[src/rtl/mc_pkg.sv]
// Shared encodings for the multicycle controller and the datapath muxes it steers.
package mc_pkg;

    typedef enum logic [3:0] {
        S_FETCH  = 4'd0,
        S_DECODE = 4'd1,
        S_EXE    = 4'd2,
        S_ALUWB  = 4'd3,
        S_MEMADR = 4'd4,
        S_MEMRD  = 4'd5,
        S_MEMWB  = 4'd6,
        S_MEMWR  = 4'd7,
        S_BRANCH = 4'd8,
        S_JUMP   = 4'd9
    } state_e;

    typedef enum logic [3:0] {
        I_ADDU, I_SUBU, I_JR, I_ORI, I_LUI, I_LW, I_SW, I_BEQ, I_J, I_JAL, I_ILL
    } instr_e;

    localparam logic [5:0] OP_RTYPE   = 6'h00;
    localparam logic [5:0] OP_J       = 6'h02;
    localparam logic [5:0] OP_JAL     = 6'h03;
    localparam logic [5:0] OP_BEQ     = 6'h04;
    localparam logic [5:0] OP_ORI     = 6'h0D;
    localparam logic [5:0] OP_LUI     = 6'h0F;
    localparam logic [5:0] OP_LW      = 6'h23;
    localparam logic [5:0] OP_SW      = 6'h2B;
    localparam logic [5:0] FUNCT_JR   = 6'h08;
    localparam logic [5:0] FUNCT_ADDU = 6'h21;
    localparam logic [5:0] FUNCT_SUBU = 6'h23;

    localparam logic [1:0] NPC_PC4    = 2'b00;
    localparam logic [1:0] NPC_BRANCH = 2'b01;
    localparam logic [1:0] NPC_JUMP   = 2'b10;
    localparam logic [1:0] NPC_JR     = 2'b11;

    localparam logic [2:0] ALU_ADD = 3'b000;
    localparam logic [2:0] ALU_SUB = 3'b001;
    localparam logic [2:0] ALU_OR  = 3'b010;
    localparam logic [2:0] ALU_LUI = 3'b011;

    localparam logic [1:0] WR_RT = 2'b00;
    localparam logic [1:0] WR_RD = 2'b01;
    localparam logic [1:0] WR_RA = 2'b10;

    localparam logic [1:0] WD_ALU = 2'b00;
    localparam logic [1:0] WD_MEM = 2'b01;
    localparam logic [1:0] WD_PC  = 2'b10;

endpackage

[src/rtl/mc_ctrl_if.sv]
// Controller <-> datapath bundle; MC_CTRL_MEM_WAIT_EN adds the mem_rdy handshake.
interface mc_ctrl_if;
    logic [5:0] op;
    logic [5:0] funct;
    logic       zero;
`ifdef MC_CTRL_MEM_WAIT_EN
    logic       mem_rdy;
`endif
    logic       PCWrite;
    logic       IRWrite;
    logic       RFWr;
    logic       DMWr;
    logic [1:0] NPCOp;
    logic [2:0] ALUOp;
    logic       ALUSrc;
    logic       EXTOp;
    logic [1:0] WRSel;
    logic [1:0] WDSel;
    logic       ill_instr;

`ifdef MC_CTRL_MEM_WAIT_EN
    modport master (
        input  op, funct, zero, mem_rdy,
        output PCWrite, IRWrite, RFWr, DMWr, NPCOp, ALUOp, ALUSrc, EXTOp, WRSel, WDSel,
               ill_instr
    );
    modport slave (
        output op, funct, zero, mem_rdy,
        input  PCWrite, IRWrite, RFWr, DMWr, NPCOp, ALUOp, ALUSrc, EXTOp, WRSel, WDSel,
               ill_instr
    );
`else
    modport master (
        input  op, funct, zero,
        output PCWrite, IRWrite, RFWr, DMWr, NPCOp, ALUOp, ALUSrc, EXTOp, WRSel, WDSel,
               ill_instr
    );
    modport slave (
        output op, funct, zero,
        input  PCWrite, IRWrite, RFWr, DMWr, NPCOp, ALUOp, ALUSrc, EXTOp, WRSel, WDSel,
               ill_instr
    );
`endif
endinterface

[src/rtl/mc_decode.sv]
// Combinational op/funct decoder producing the instruction class.
module mc_decode
    import mc_pkg::*;
(
    input  logic [5:0] i_op,
    input  logic [5:0] i_funct,
    output instr_e     o_instr
);

    always_comb begin
        o_instr = I_ILL;
        case (i_op)
            OP_RTYPE: begin
                case (i_funct)
                    FUNCT_ADDU: o_instr = I_ADDU;
                    FUNCT_SUBU: o_instr = I_SUBU;
                    FUNCT_JR:   o_instr = I_JR;
                    default:    o_instr = I_ILL;
                endcase
            end
            OP_ORI:  o_instr = I_ORI;
            OP_LUI:  o_instr = I_LUI;
            OP_LW:   o_instr = I_LW;
            OP_SW:   o_instr = I_SW;
            OP_BEQ:  o_instr = I_BEQ;
            OP_J:    o_instr = I_J;
            OP_JAL:  o_instr = I_JAL;
            default: o_instr = I_ILL;
        endcase
    end

endmodule

[src/rtl/mc_ctrl.sv]
// Multicycle control FSM: fetch/decode/execute/memory/writeback sequencing.
// Optional MC_CTRL_MEM_WAIT_EN stalls fetch and memory states on mem_rdy.
module mc_ctrl
    import mc_pkg::*;
#(
    parameter logic [3:0] RST_STATE = 4'd0
) (
    input logic       clk,
    input logic       rst,
    mc_ctrl_if.master bus
);

    state_e     r_state;
    state_e     w_state;
    instr_e     w_instr;
    logic       w_rdy;
    logic       w_pcwrite, w_irwrite, w_rfwr, w_dmwr, w_alusrc, w_extop, w_ill;
    logic [1:0] w_npcop, w_wrsel, w_wdsel;
    logic [2:0] w_aluop;

`ifdef MC_CTRL_MEM_WAIT_EN
    assign w_rdy = bus.mem_rdy;
`else
    assign w_rdy = 1'b1;
`endif

    mc_decode u_decode (
        .i_op    (bus.op),
        .i_funct (bus.funct),
        .o_instr (w_instr)
    );

    always_ff @(posedge clk) begin
        if (rst) begin
            r_state <= state_e'(RST_STATE);
        end else begin
            case (r_state)
                S_FETCH:  if (w_rdy) r_state <= S_DECODE;
                S_DECODE: begin
                    case (w_instr)
                        I_LW, I_SW:                    r_state <= S_MEMADR;
                        I_ADDU, I_SUBU, I_ORI, I_LUI:  r_state <= S_EXE;
                        I_BEQ:                         r_state <= S_BRANCH;
                        I_J, I_JAL, I_JR:              r_state <= S_JUMP;
                        default:                       r_state <= S_FETCH;
                    endcase
                end
                S_EXE:    r_state <= S_ALUWB;
                S_MEMADR: r_state <= (w_instr == I_LW) ? S_MEMRD : S_MEMWR;
                S_MEMRD:  if (w_rdy) r_state <= S_MEMWB;
                S_MEMWR:  if (w_rdy) r_state <= S_FETCH;
                default:  r_state <= S_FETCH;
            endcase
        end
    end

    // A reset in progress presents fetch outputs so an abandoned write never fires.
    assign w_state = rst ? S_FETCH : r_state;

    always_comb begin
        w_pcwrite = 1'b0;
        w_irwrite = 1'b0;
        w_rfwr    = 1'b0;
        w_dmwr    = 1'b0;
        w_npcop   = NPC_PC4;
        w_aluop   = ALU_ADD;
        w_alusrc  = 1'b0;
        w_extop   = 1'b0;
        w_wrsel   = WR_RT;
        w_wdsel   = WD_ALU;
        w_ill     = 1'b0;
        case (w_state)
            S_FETCH: begin
                w_pcwrite = w_rdy;
                w_irwrite = w_rdy;
            end
            S_DECODE: w_ill = (w_instr == I_ILL);
            S_EXE: begin
                case (w_instr)
                    I_SUBU: w_aluop = ALU_SUB;
                    I_ORI: begin
                        w_aluop  = ALU_OR;
                        w_alusrc = 1'b1;
                    end
                    I_LUI: begin
                        w_aluop  = ALU_LUI;
                        w_alusrc = 1'b1;
                    end
                    default: w_aluop = ALU_ADD;
                endcase
            end
            S_ALUWB: begin
                w_rfwr  = 1'b1;
                w_wrsel = (w_instr == I_ADDU || w_instr == I_SUBU) ? WR_RD : WR_RT;
            end
            S_MEMADR: begin
                w_alusrc = 1'b1;
                w_extop  = 1'b1;
            end
            S_MEMWB: begin
                w_rfwr  = 1'b1;
                w_wdsel = WD_MEM;
            end
            S_MEMWR: w_dmwr = w_rdy;
            S_BRANCH: begin
                w_aluop   = ALU_SUB;
                w_npcop   = NPC_BRANCH;
                w_pcwrite = bus.zero;
            end
            S_JUMP: begin
                w_pcwrite = 1'b1;
                w_npcop   = (w_instr == I_JR) ? NPC_JR : NPC_JUMP;
                if (w_instr == I_JAL) begin
                    w_rfwr  = 1'b1;
                    w_wrsel = WR_RA;
                    w_wdsel = WD_PC;
                end
            end
            default: ;
        endcase
    end

    assign bus.PCWrite   = w_pcwrite;
    assign bus.IRWrite   = w_irwrite;
    assign bus.RFWr      = w_rfwr;
    assign bus.DMWr      = w_dmwr;
    assign bus.NPCOp     = w_npcop;
    assign bus.ALUOp     = w_aluop;
    assign bus.ALUSrc    = w_alusrc;
    assign bus.EXTOp     = w_extop;
    assign bus.WRSel     = w_wrsel;
    assign bus.WDSel     = w_wdsel;
    assign bus.ill_instr = w_ill;

endmodule

[src/flat_wrapper.sv]
// flat-port wrapper written by rule: the top's interface ports become plain ports
module mc_ctrl_flat import mc_pkg::*;
#(
    parameter logic [3:0] RST_STATE = 4'd0
)
  (clk, rst, bus_op, bus_funct, bus_zero, bus_PCWrite, bus_IRWrite, bus_RFWr, bus_DMWr, bus_NPCOp, bus_ALUOp, bus_ALUSrc, bus_EXTOp, bus_WRSel, bus_WDSel, bus_ill_instr);
  mc_ctrl_if bus_i ();
  input logic clk;
  input logic rst;
  input wire logic [$bits(bus_i.op)-1:0] bus_op;
  input wire logic [$bits(bus_i.funct)-1:0] bus_funct;
  input wire logic [$bits(bus_i.zero)-1:0] bus_zero;
  output wire logic [$bits(bus_i.PCWrite)-1:0] bus_PCWrite;
  output wire logic [$bits(bus_i.IRWrite)-1:0] bus_IRWrite;
  output wire logic [$bits(bus_i.RFWr)-1:0] bus_RFWr;
  output wire logic [$bits(bus_i.DMWr)-1:0] bus_DMWr;
  output wire logic [$bits(bus_i.NPCOp)-1:0] bus_NPCOp;
  output wire logic [$bits(bus_i.ALUOp)-1:0] bus_ALUOp;
  output wire logic [$bits(bus_i.ALUSrc)-1:0] bus_ALUSrc;
  output wire logic [$bits(bus_i.EXTOp)-1:0] bus_EXTOp;
  output wire logic [$bits(bus_i.WRSel)-1:0] bus_WRSel;
  output wire logic [$bits(bus_i.WDSel)-1:0] bus_WDSel;
  output wire logic [$bits(bus_i.ill_instr)-1:0] bus_ill_instr;
  assign bus_i.op = bus_op;
  assign bus_i.funct = bus_funct;
  assign bus_i.zero = bus_zero;
  assign bus_PCWrite = bus_i.PCWrite;
  assign bus_IRWrite = bus_i.IRWrite;
  assign bus_RFWr = bus_i.RFWr;
  assign bus_DMWr = bus_i.DMWr;
  assign bus_NPCOp = bus_i.NPCOp;
  assign bus_ALUOp = bus_i.ALUOp;
  assign bus_ALUSrc = bus_i.ALUSrc;
  assign bus_EXTOp = bus_i.EXTOp;
  assign bus_WRSel = bus_i.WRSel;
  assign bus_WDSel = bus_i.WDSel;
  assign bus_ill_instr = bus_i.ill_instr;
  mc_ctrl #(.RST_STATE(RST_STATE)) u_core (.clk(clk), .rst(rst), .bus(bus_i));
endmodule
[config.mk]
export PLATFORM = asap7
export DESIGN_NAME = mc_ctrl_flat
export DESIGN_NICKNAME = d
export VERILOG_FILES = /design/src/rtl/mc_pkg.sv /design/src/rtl/mc_ctrl_if.sv /design/src/rtl/mc_decode.sv /design/src/rtl/mc_ctrl.sv /design/src/flat_wrapper.sv
export SDC_FILE = /design/constraint.sdc
export NUM_CORES = 1
export LEC_CHECK = 0
export ABC_AREA = 1
export BUFFER_PORTS_ARGS = -buffer_cell BUFx2_ASAP7_75t_R
export CAP_MARGIN = 15
export CORE_AREA = 1.2 1.2 7.1 7.3
export CORNER = WC
export DETAILED_ROUTE_END_ITERATION = 8
export DIE_AREA = 0 0 8.3 8.5
export PLACE_DENSITY = 0.64
export SYNTH_ARGS = -nofsm -noshare
export SYNTH_HDL_FRONTEND = slang
export SYNTH_SLANG_ARGS = --single-unit
[constraint.sdc]
# times in ps, capacitances in fF
create_clock -name clk -period 460 [get_ports clk]
set_input_delay 23 -clock clk [delete_from_list [all_inputs] [get_ports clk]]
set_output_delay 23 -clock clk [all_outputs]
set_load 0.5 [all_outputs]
==> results of run 1 <==
metal layers:
| layer | vias up | global-route usage | share of wire | routed length (um) |
|---|---|---|---|---|
| M5 | 0 | 0.0151 | 0.038 | 10 |
| M6 | 0 | 0 | 0 | 0 |
| M4 | 9 | 0.0171 | 0.11 | 30 |
| M1 | 474 | - | - | - |
| M7 | - | 0 | 0 | 0 |
| M3 | 56 | 0.111 | 0.50 | 133 |
| M2 | 551 | 0.0891 | 0.34 | 91 |
synthesized netlist by cell type, types with 2 or more instances:
master    instances  area [um2]
INVx1            24        1.05
NOR3x1            3       0.481
OAI21x1          10        1.17
AND5x1            3       0.350
NOR2x2            7        1.02
BUFx2             2       0.146
AND3x1            8       0.700
AND4x1            3       0.306
OR3x1             2       0.175
AND2x2            6       0.525
DFFHQNx1          4        1.17
AOI21x1           6       0.700
NAND3x1           5       0.802
AO21x1            4       0.350
NOR2x1           16        1.40
OA21x2            2       0.204
NAND2x2           3       0.437
NAND2x1           7       0.612
AND2x4            2       0.292
final timing paths:
| path | depth (start not counted) | end | slack [ps] |
|---|---|---|---|
| worst min-delay path | 3 | u_core.r_state[0]$_SDFF_PP0_ | 37 |
| worst max register to register | 5 | u_core.r_state[3]$_SDFF_PP0_ | 102 |
| worst max-delay path | 6 | bus_ill_instr | 43 |
| worst min register to register | 2 | u_core.r_state[0]$_SDFF_PP0_ | 119 |
worst register-to-register path, stage by stage (launching register included):
cell	delay [ps]
DFFHQNx1	105
INVx1	50
AND3x1	65
INVx1	36
AO221x2	61
AOI21x1	19
layout make-up:
type | count | area, um2 | share of cell area
multi-input cells | 94 | 10.6 | 0.641
repair buffers | 29 | 2.11 | 0.128
inverters | 25 | 1.11 | 0.0670
tie cells | 1 | 0.0437 | 0.00265
well taps | 44 | 1.28 | 0.0776
flip-flops and latches | 4 | 1.17 | 0.0705
clock buffers | 3 | 0.219 | 0.0132
power breakdown:
group	internal (mW)	total, mW	switching, mW
sequential	0.00902	0.00988	0.000846
clock	0.00510	0.00820	0.00310
combinational	0.00719	0.0177	0.0103
total	0.0213	0.0357	0.0142
cells by family (layout without fill, tap and decap cells):
logic type      after synthesis  after routing  share of synthesized area
other cells                   1              1                    0.00335
simple gates                 70             70                      0.605
compound gates               24             24                      0.206
buf+inv                      27             57                     0.0960
flops                         4              4                     0.0893
==> summary.md, run 1 <==
| Metric | Value |
|---|---|
| Post-Syn Instances | `126` |
| Unrepaired setup endpoints after global routing | `false` |
| Core ar. | `34.6 um2` |
| Vias post-DR | `1090` |
| Crit path from | `u_core.r_state[0]$_SDFF_PP0_` |
| Die Y | `8.50 um` |
| PwrDens | `2160 nW/um2` |
| Async set-reset flop share out of synthesis | `0` |
| Util after Layout | `0.477` |
| Die X | `8.30 um` |
| Pre-CTS WS | `89.6 ps` |
| Initial drt markers | `4` |
| Power Total | `0.0357 mW` |
| Post-Syn Area | `13.1 um2` |
| Site Rows | `22` |
| Most frequent cells in the layout | `BUFx2, INVx1, NOR2x1` |
| Die Area | `70.6 um2` |
| Vias in the first global route | `1141` |
| Share of cells above drive strength 1 | `0.378` |
| Largest net degree at the start of global routing | `9` |
| Number of detailed-route iterations in the first pass | `2` |
| Gr usage total | `0.0483` |
| Kind of critical path | `reg -> out` |
| Period Utilization, post-route | `0.907` |
| Mean Syn Cell Area | `0.104 um2` |
| Number of flip-flops in the largest register | `4` |
| Max-cap viol count | `0` |
| Endpoint type of the worst setup path | `output port` |
| Clock Tree Root | `BUFx2` |
| Worst-Skew Late Latency | `50 ps` |
| # resized after CTS | `0` |
| TritonCTS clock tree | `built` |
| CP required | `437 ps` |
| Min cycle time layout | `417 ps` |
| WL per Instance | `1.33 um` |
| Final hold slack | `36.6 ps` |
| Final Hold Viols | `0` |
| Cell variety after synth | `28` |
| Outcome | `finished clean` |
| Final ANT Viol Nets | `0` |
| Reg with most FFs | `u_core.r_state` |
| VDD IR max | `1.44 mV` |
| Hold buffer count at cts | `0` |
| Num Clock Sinks | `4` |
| Yosys warnings | `1` |
| Ports | `31` |
| Post-synth net total | `141` |
| H-tree depth | `1` |
| Cts bufs inserted | `3` |
| CP max FO | `7` |
| Vias/cell | `5.45` |
| Register area share after synthesis | `0.0893` |
| Flops & latches, synth | `4` |
| Reg2reg start | `u_core.r_state[0]$_SDFF_PP0_` |
| Total Nets Final | `173` |
| Commonest non-fill, non-tap cell in the layout | `BUFx2` |
| Crit path top cell by count | `INVx1` |
| First-pass GRT wire length | `449 um` |
| Leakage | `209 nW` |
| FMAX | `2400 MHz` |
| Final setup fails | `0` |
| Dpl cells | `197` |
| Clock transition at path regs | `14 ps` |
| Drt drc | `0` |
| Antenna Cells | `0` |
| Worst Hold Launch | `rst` |
| Final Max Tran Viols | `0` |
| Synthesis-to-layout area growth | `26.6%` |
| Post-CTS Setup Bufs | `0` |
| Drt total wl | `266 um` |
| Max_slew headroom | `0.731` |
| Largest regs | `u_core.r_state: 4 flops` |
| Port-buffer cells | `29` |
| Setup TNS | `0 ps` |
| Dpl cell area | `16.3 um2` |
| CP cell instances | `INVx1 -> AND3x1 -> INVx1 -> NOR2x1 -> AND3x2 -> BUFx2` |
| Detail Placement HPWL | `250 um` |
| Buffers & Inverters on Critical Path | `3` |
| Worst-margin pin slew | `86.0 ps` |
| GP Congestion | `0.465` |
| CTS Buffer Depth | `2` |
| Critical Path AT | `394 ps` |
| Initial Util | `0.377` |
| Layout Skew | `1.74 ps` |
| Layout fillers | `182` |
| CP peak stage delay | `105 ps` |
| Hold WC Path Type | `in -> reg` |
| Final cell area excluding filler cells | `16.5 um2` |
| GR Overflow Total | `0` |
| Startpoint Class | `flip-flop` |
| Family with the most delay on the worst path | `simple AND/OR/NAND/NOR gates` |
| Worst setup margin | `42.9 ps` |
| Finished Layout Cells | `200` |
| Slowest-stage cell, CP | `DFFHQNx1` |
| Primary FF master, synth | `DFFHQNx1` |
Note: power is estimated with default switching activity, not from simulation.
==> run 2: changes to the inputs <==
--- a/config.mk
+++ b/config.mk
@@ -8,11 +8,11 @@
 export ABC_AREA = 1
 export BUFFER_PORTS_ARGS = -buffer_cell BUFx2_ASAP7_75t_R
 export CAP_MARGIN = 15
-export CORE_AREA = 1.2 1.2 7.1 7.3
+export CORE_AREA = 1.2 1.2 8.7 8.9
 export CORNER = WC
 export DETAILED_ROUTE_END_ITERATION = 8
-export DIE_AREA = 0 0 8.3 8.5
-export PLACE_DENSITY = 0.64
+export DIE_AREA = 0 0 9.9 10.1
+export PLACE_DENSITY = 0.45
 export SYNTH_ARGS = -nofsm -noshare
 export SYNTH_HDL_FRONTEND = slang
 export SYNTH_SLANG_ARGS = --single-unit
==> summary.md, run 2 (same netlist as run 1, synthesis figures left out) <==
| Metric | Value |
|---|---|
| Outcome | `finished clean` |
| CP cell instances | `INVx1 -> AND3x1 -> INVx1 -> NOR2x1 -> AND3x2 -> BUFx2` |
| Num Clock Sinks | `4 (unchanged)` |
| Unrepaired setup endpoints after global routing | `false` |
| Synthesis-to-layout area growth | `28.8%` |
| H-tree depth | `1 (unchanged)` |
| Antenna Cells | `0 (unchanged)` |
| Reg2reg start | `u_core.r_state[0]$_SDFF_PP0_` |
| CTS Buffer Depth | `2 (unchanged)` |
| Util after Layout | `0.310 (-0.168)` |
| Crit path from | `u_core.r_state[0]$_SDFF_PP0_` |
| Dpl cells | `207 (+5.1%)` |
| Power Total | `0.0354 mW (-0.82%)` |
| Initial drt markers | `17 (+13)` |
| Dpl cell area | `16.6 um2 (+1.8%)` |
| Number of flip-flops in the largest register | `4 (unchanged)` |
| CP peak stage delay | `105 ps (about the same)` |
| Gr usage total | `0.0348 (-0.0134)` |
| Crit path top cell by count | `INVx1` |
| Max-cap viol count | `0 (unchanged)` |
| Hold buffer count at cts | `0 (unchanged)` |
| GR peak layer | `M2` |
| Vias post-DR | `1090 (unchanged)` |
| Most frequent cells in the layout | `BUFx2, INVx1, NOR2x1` |
| Commonest non-fill, non-tap cell in the layout | `BUFx2` |
| Endpoint type of the worst setup path | `output port` |
| Die Y | `10.1 um (+19%)` |
| Worst setup margin | `44.2 ps (+1.30 ps)` |
| Number of detailed-route iterations in the first pass | `3 (+1)` |
| Core ar. | `54.3 um2 (+57%)` |
| Min cycle time layout | `416 ps (-1.30 ps)` |
| CP required | `437 ps (about the same)` |
| Vias/cell | `5.19 (-4.8%)` |
| Detail Placement HPWL | `266 um (+6.0%)` |
| Worst-Skew Late Latency | `49 ps (about the same)` |
| Layout fillers | `299 (+64%)` |
| # resized after CTS | `0 (unchanged)` |
| GR Util M3 | `0.0637 (-0.0471)` |
| Ports | `31 (unchanged)` |
| Startpoint Class | `flip-flop` |
| Final Hold Viols | `0 (unchanged)` |
| Family with the most delay on the worst path | `simple AND/OR/NAND/NOR gates` |
| Kind of critical path | `reg -> out` |
| Vias in the first global route | `1056 (-7.4%)` |
| Buffers & Inverters on Critical Path | `3 (unchanged)` |
| GP Congestion | `0.516 (+11%)` |
| Final ANT Viol Nets | `0 (unchanged)` |
| Layout Skew | `1.95 ps (+0.209 ps)` |
| M2 GRT Util | `0.0806 (-0.00846)` |
| Final Max Tran Viols | `0 (unchanged)` |
| Total Nets Final | `173 (unchanged)` |
| Cts bufs inserted | `3 (unchanged)` |
| Routing usage on M4 | `0.0173 (+0.000199)` |
| Final hold slack | `39.5 ps (+2.90 ps)` |
| Clock Tree Root | `BUFx2` |
| Leakage | `209 nW (unchanged)` |
| Port-buffer cells | `29 (unchanged)` |
| CP max FO | `7 (unchanged)` |
| Drt total wl | `279 um (+4.9%)` |
| Final setup fails | `0 (unchanged)` |
| Worst-margin pin slew | `86.7 ps (+0.641 ps)` |
| Initial Util | `0.240 (-0.137)` |
| Finished Layout Cells | `210 (+5.0%)` |
| Die X | `9.90 um (+19%)` |
| First-pass GRT wire length | `458 um (+2.0%)` |
| WL per Instance | `1.33 um (-0.11%)` |
| FMAX | `2410 MHz (+0.31%)` |
| Hold WC Path Type | `in -> reg` |
| Setup TNS | `0 ps (unchanged)` |
| PwrDens | `2110 nW/um2 (-2.5%)` |
| Final cell area excluding filler cells | `16.8 um2 (+1.8%)` |
| Slowest-stage cell, CP | `DFFHQNx1` |
| Pre-CTS WS | `85.6 ps (-4.00 ps)` |
| Period Utilization, post-route | `0.904 (-0.00282)` |
| Share of cells above drive strength 1 | `0.378 (unchanged)` |
| Max_slew headroom | `0.729 (-0.00200)` |
| Clock transition at path regs | `14 ps (about the same)` |
| Largest regs | `u_core.r_state: 4 flops` |
| TritonCTS clock tree | `built` |
| Reg with most FFs | `u_core.r_state` |
| VDD IR max | `0.691 mV (-52%)` |
| Die Area | `100 um2 (+42%)` |
| Drt drc | `0 (unchanged)` |
| GR Overflow Total | `0 (unchanged)` |
| Post-CTS Setup Bufs | `0 (unchanged)` |
| Critical Path AT | `393 ps (about the same)` |
| Worst Hold Launch | `rst` |
| Largest net degree at the start of global routing | `9 (unchanged)` |
| Site Rows | `27 (+23%)` |
## run 2: report_power, final
| group | leakage [nW] | total (mW) | switching (mW) | internal, mW |
|---|---|---|---|---|
| combinational | 196 | 0.0176 | 0.0102 | 0.00719 |
| clock | 2.83 | 0.00796 | 0.00286 | 0.00509 |
| sequential | 10.7 | 0.00987 | 0.000830 | 0.00903 |
## run 2: path summary, 6_finish.rpt
check / endpoint / cells past startpoint / slack, ps
worst max-delay path: bus_ill_instr / 6 / 44
worst min-delay path: u_core.r_state[2]$_SDFF_PP0_ / 3 / 40
worst max register to register: u_core.r_state[3]$_SDFF_PP0_ / 5 / 104
worst min register to register: u_core.r_state[0]$_SDFF_PP0_ / 2 / 120
## run 2: layout make-up
class	instances	area [um2]	area share
multi-input cells	94	10.6	0.630
repair buffers	29	2.11	0.126
well taps	54	1.57	0.0936
flip-flops and latches	4	1.17	0.0693
inverters	25	1.11	0.0659
clock buffers	3	0.219	0.0130
tie cells	1	0.0437	0.00260
## run 2: metal layers
metal | share of wire | routed length [um]
M7 | 0 | 0
M6 | 0 | 0
M5 | 0.018 | 5
M4 | 0.12 | 33
M3 | 0.43 | 119
M2 | 0.43 | 121
## run 2: tightest hold or removal path: stages
cell and delay (ps):
BUFx2 23, OR3x1 41, AOI21x1 19
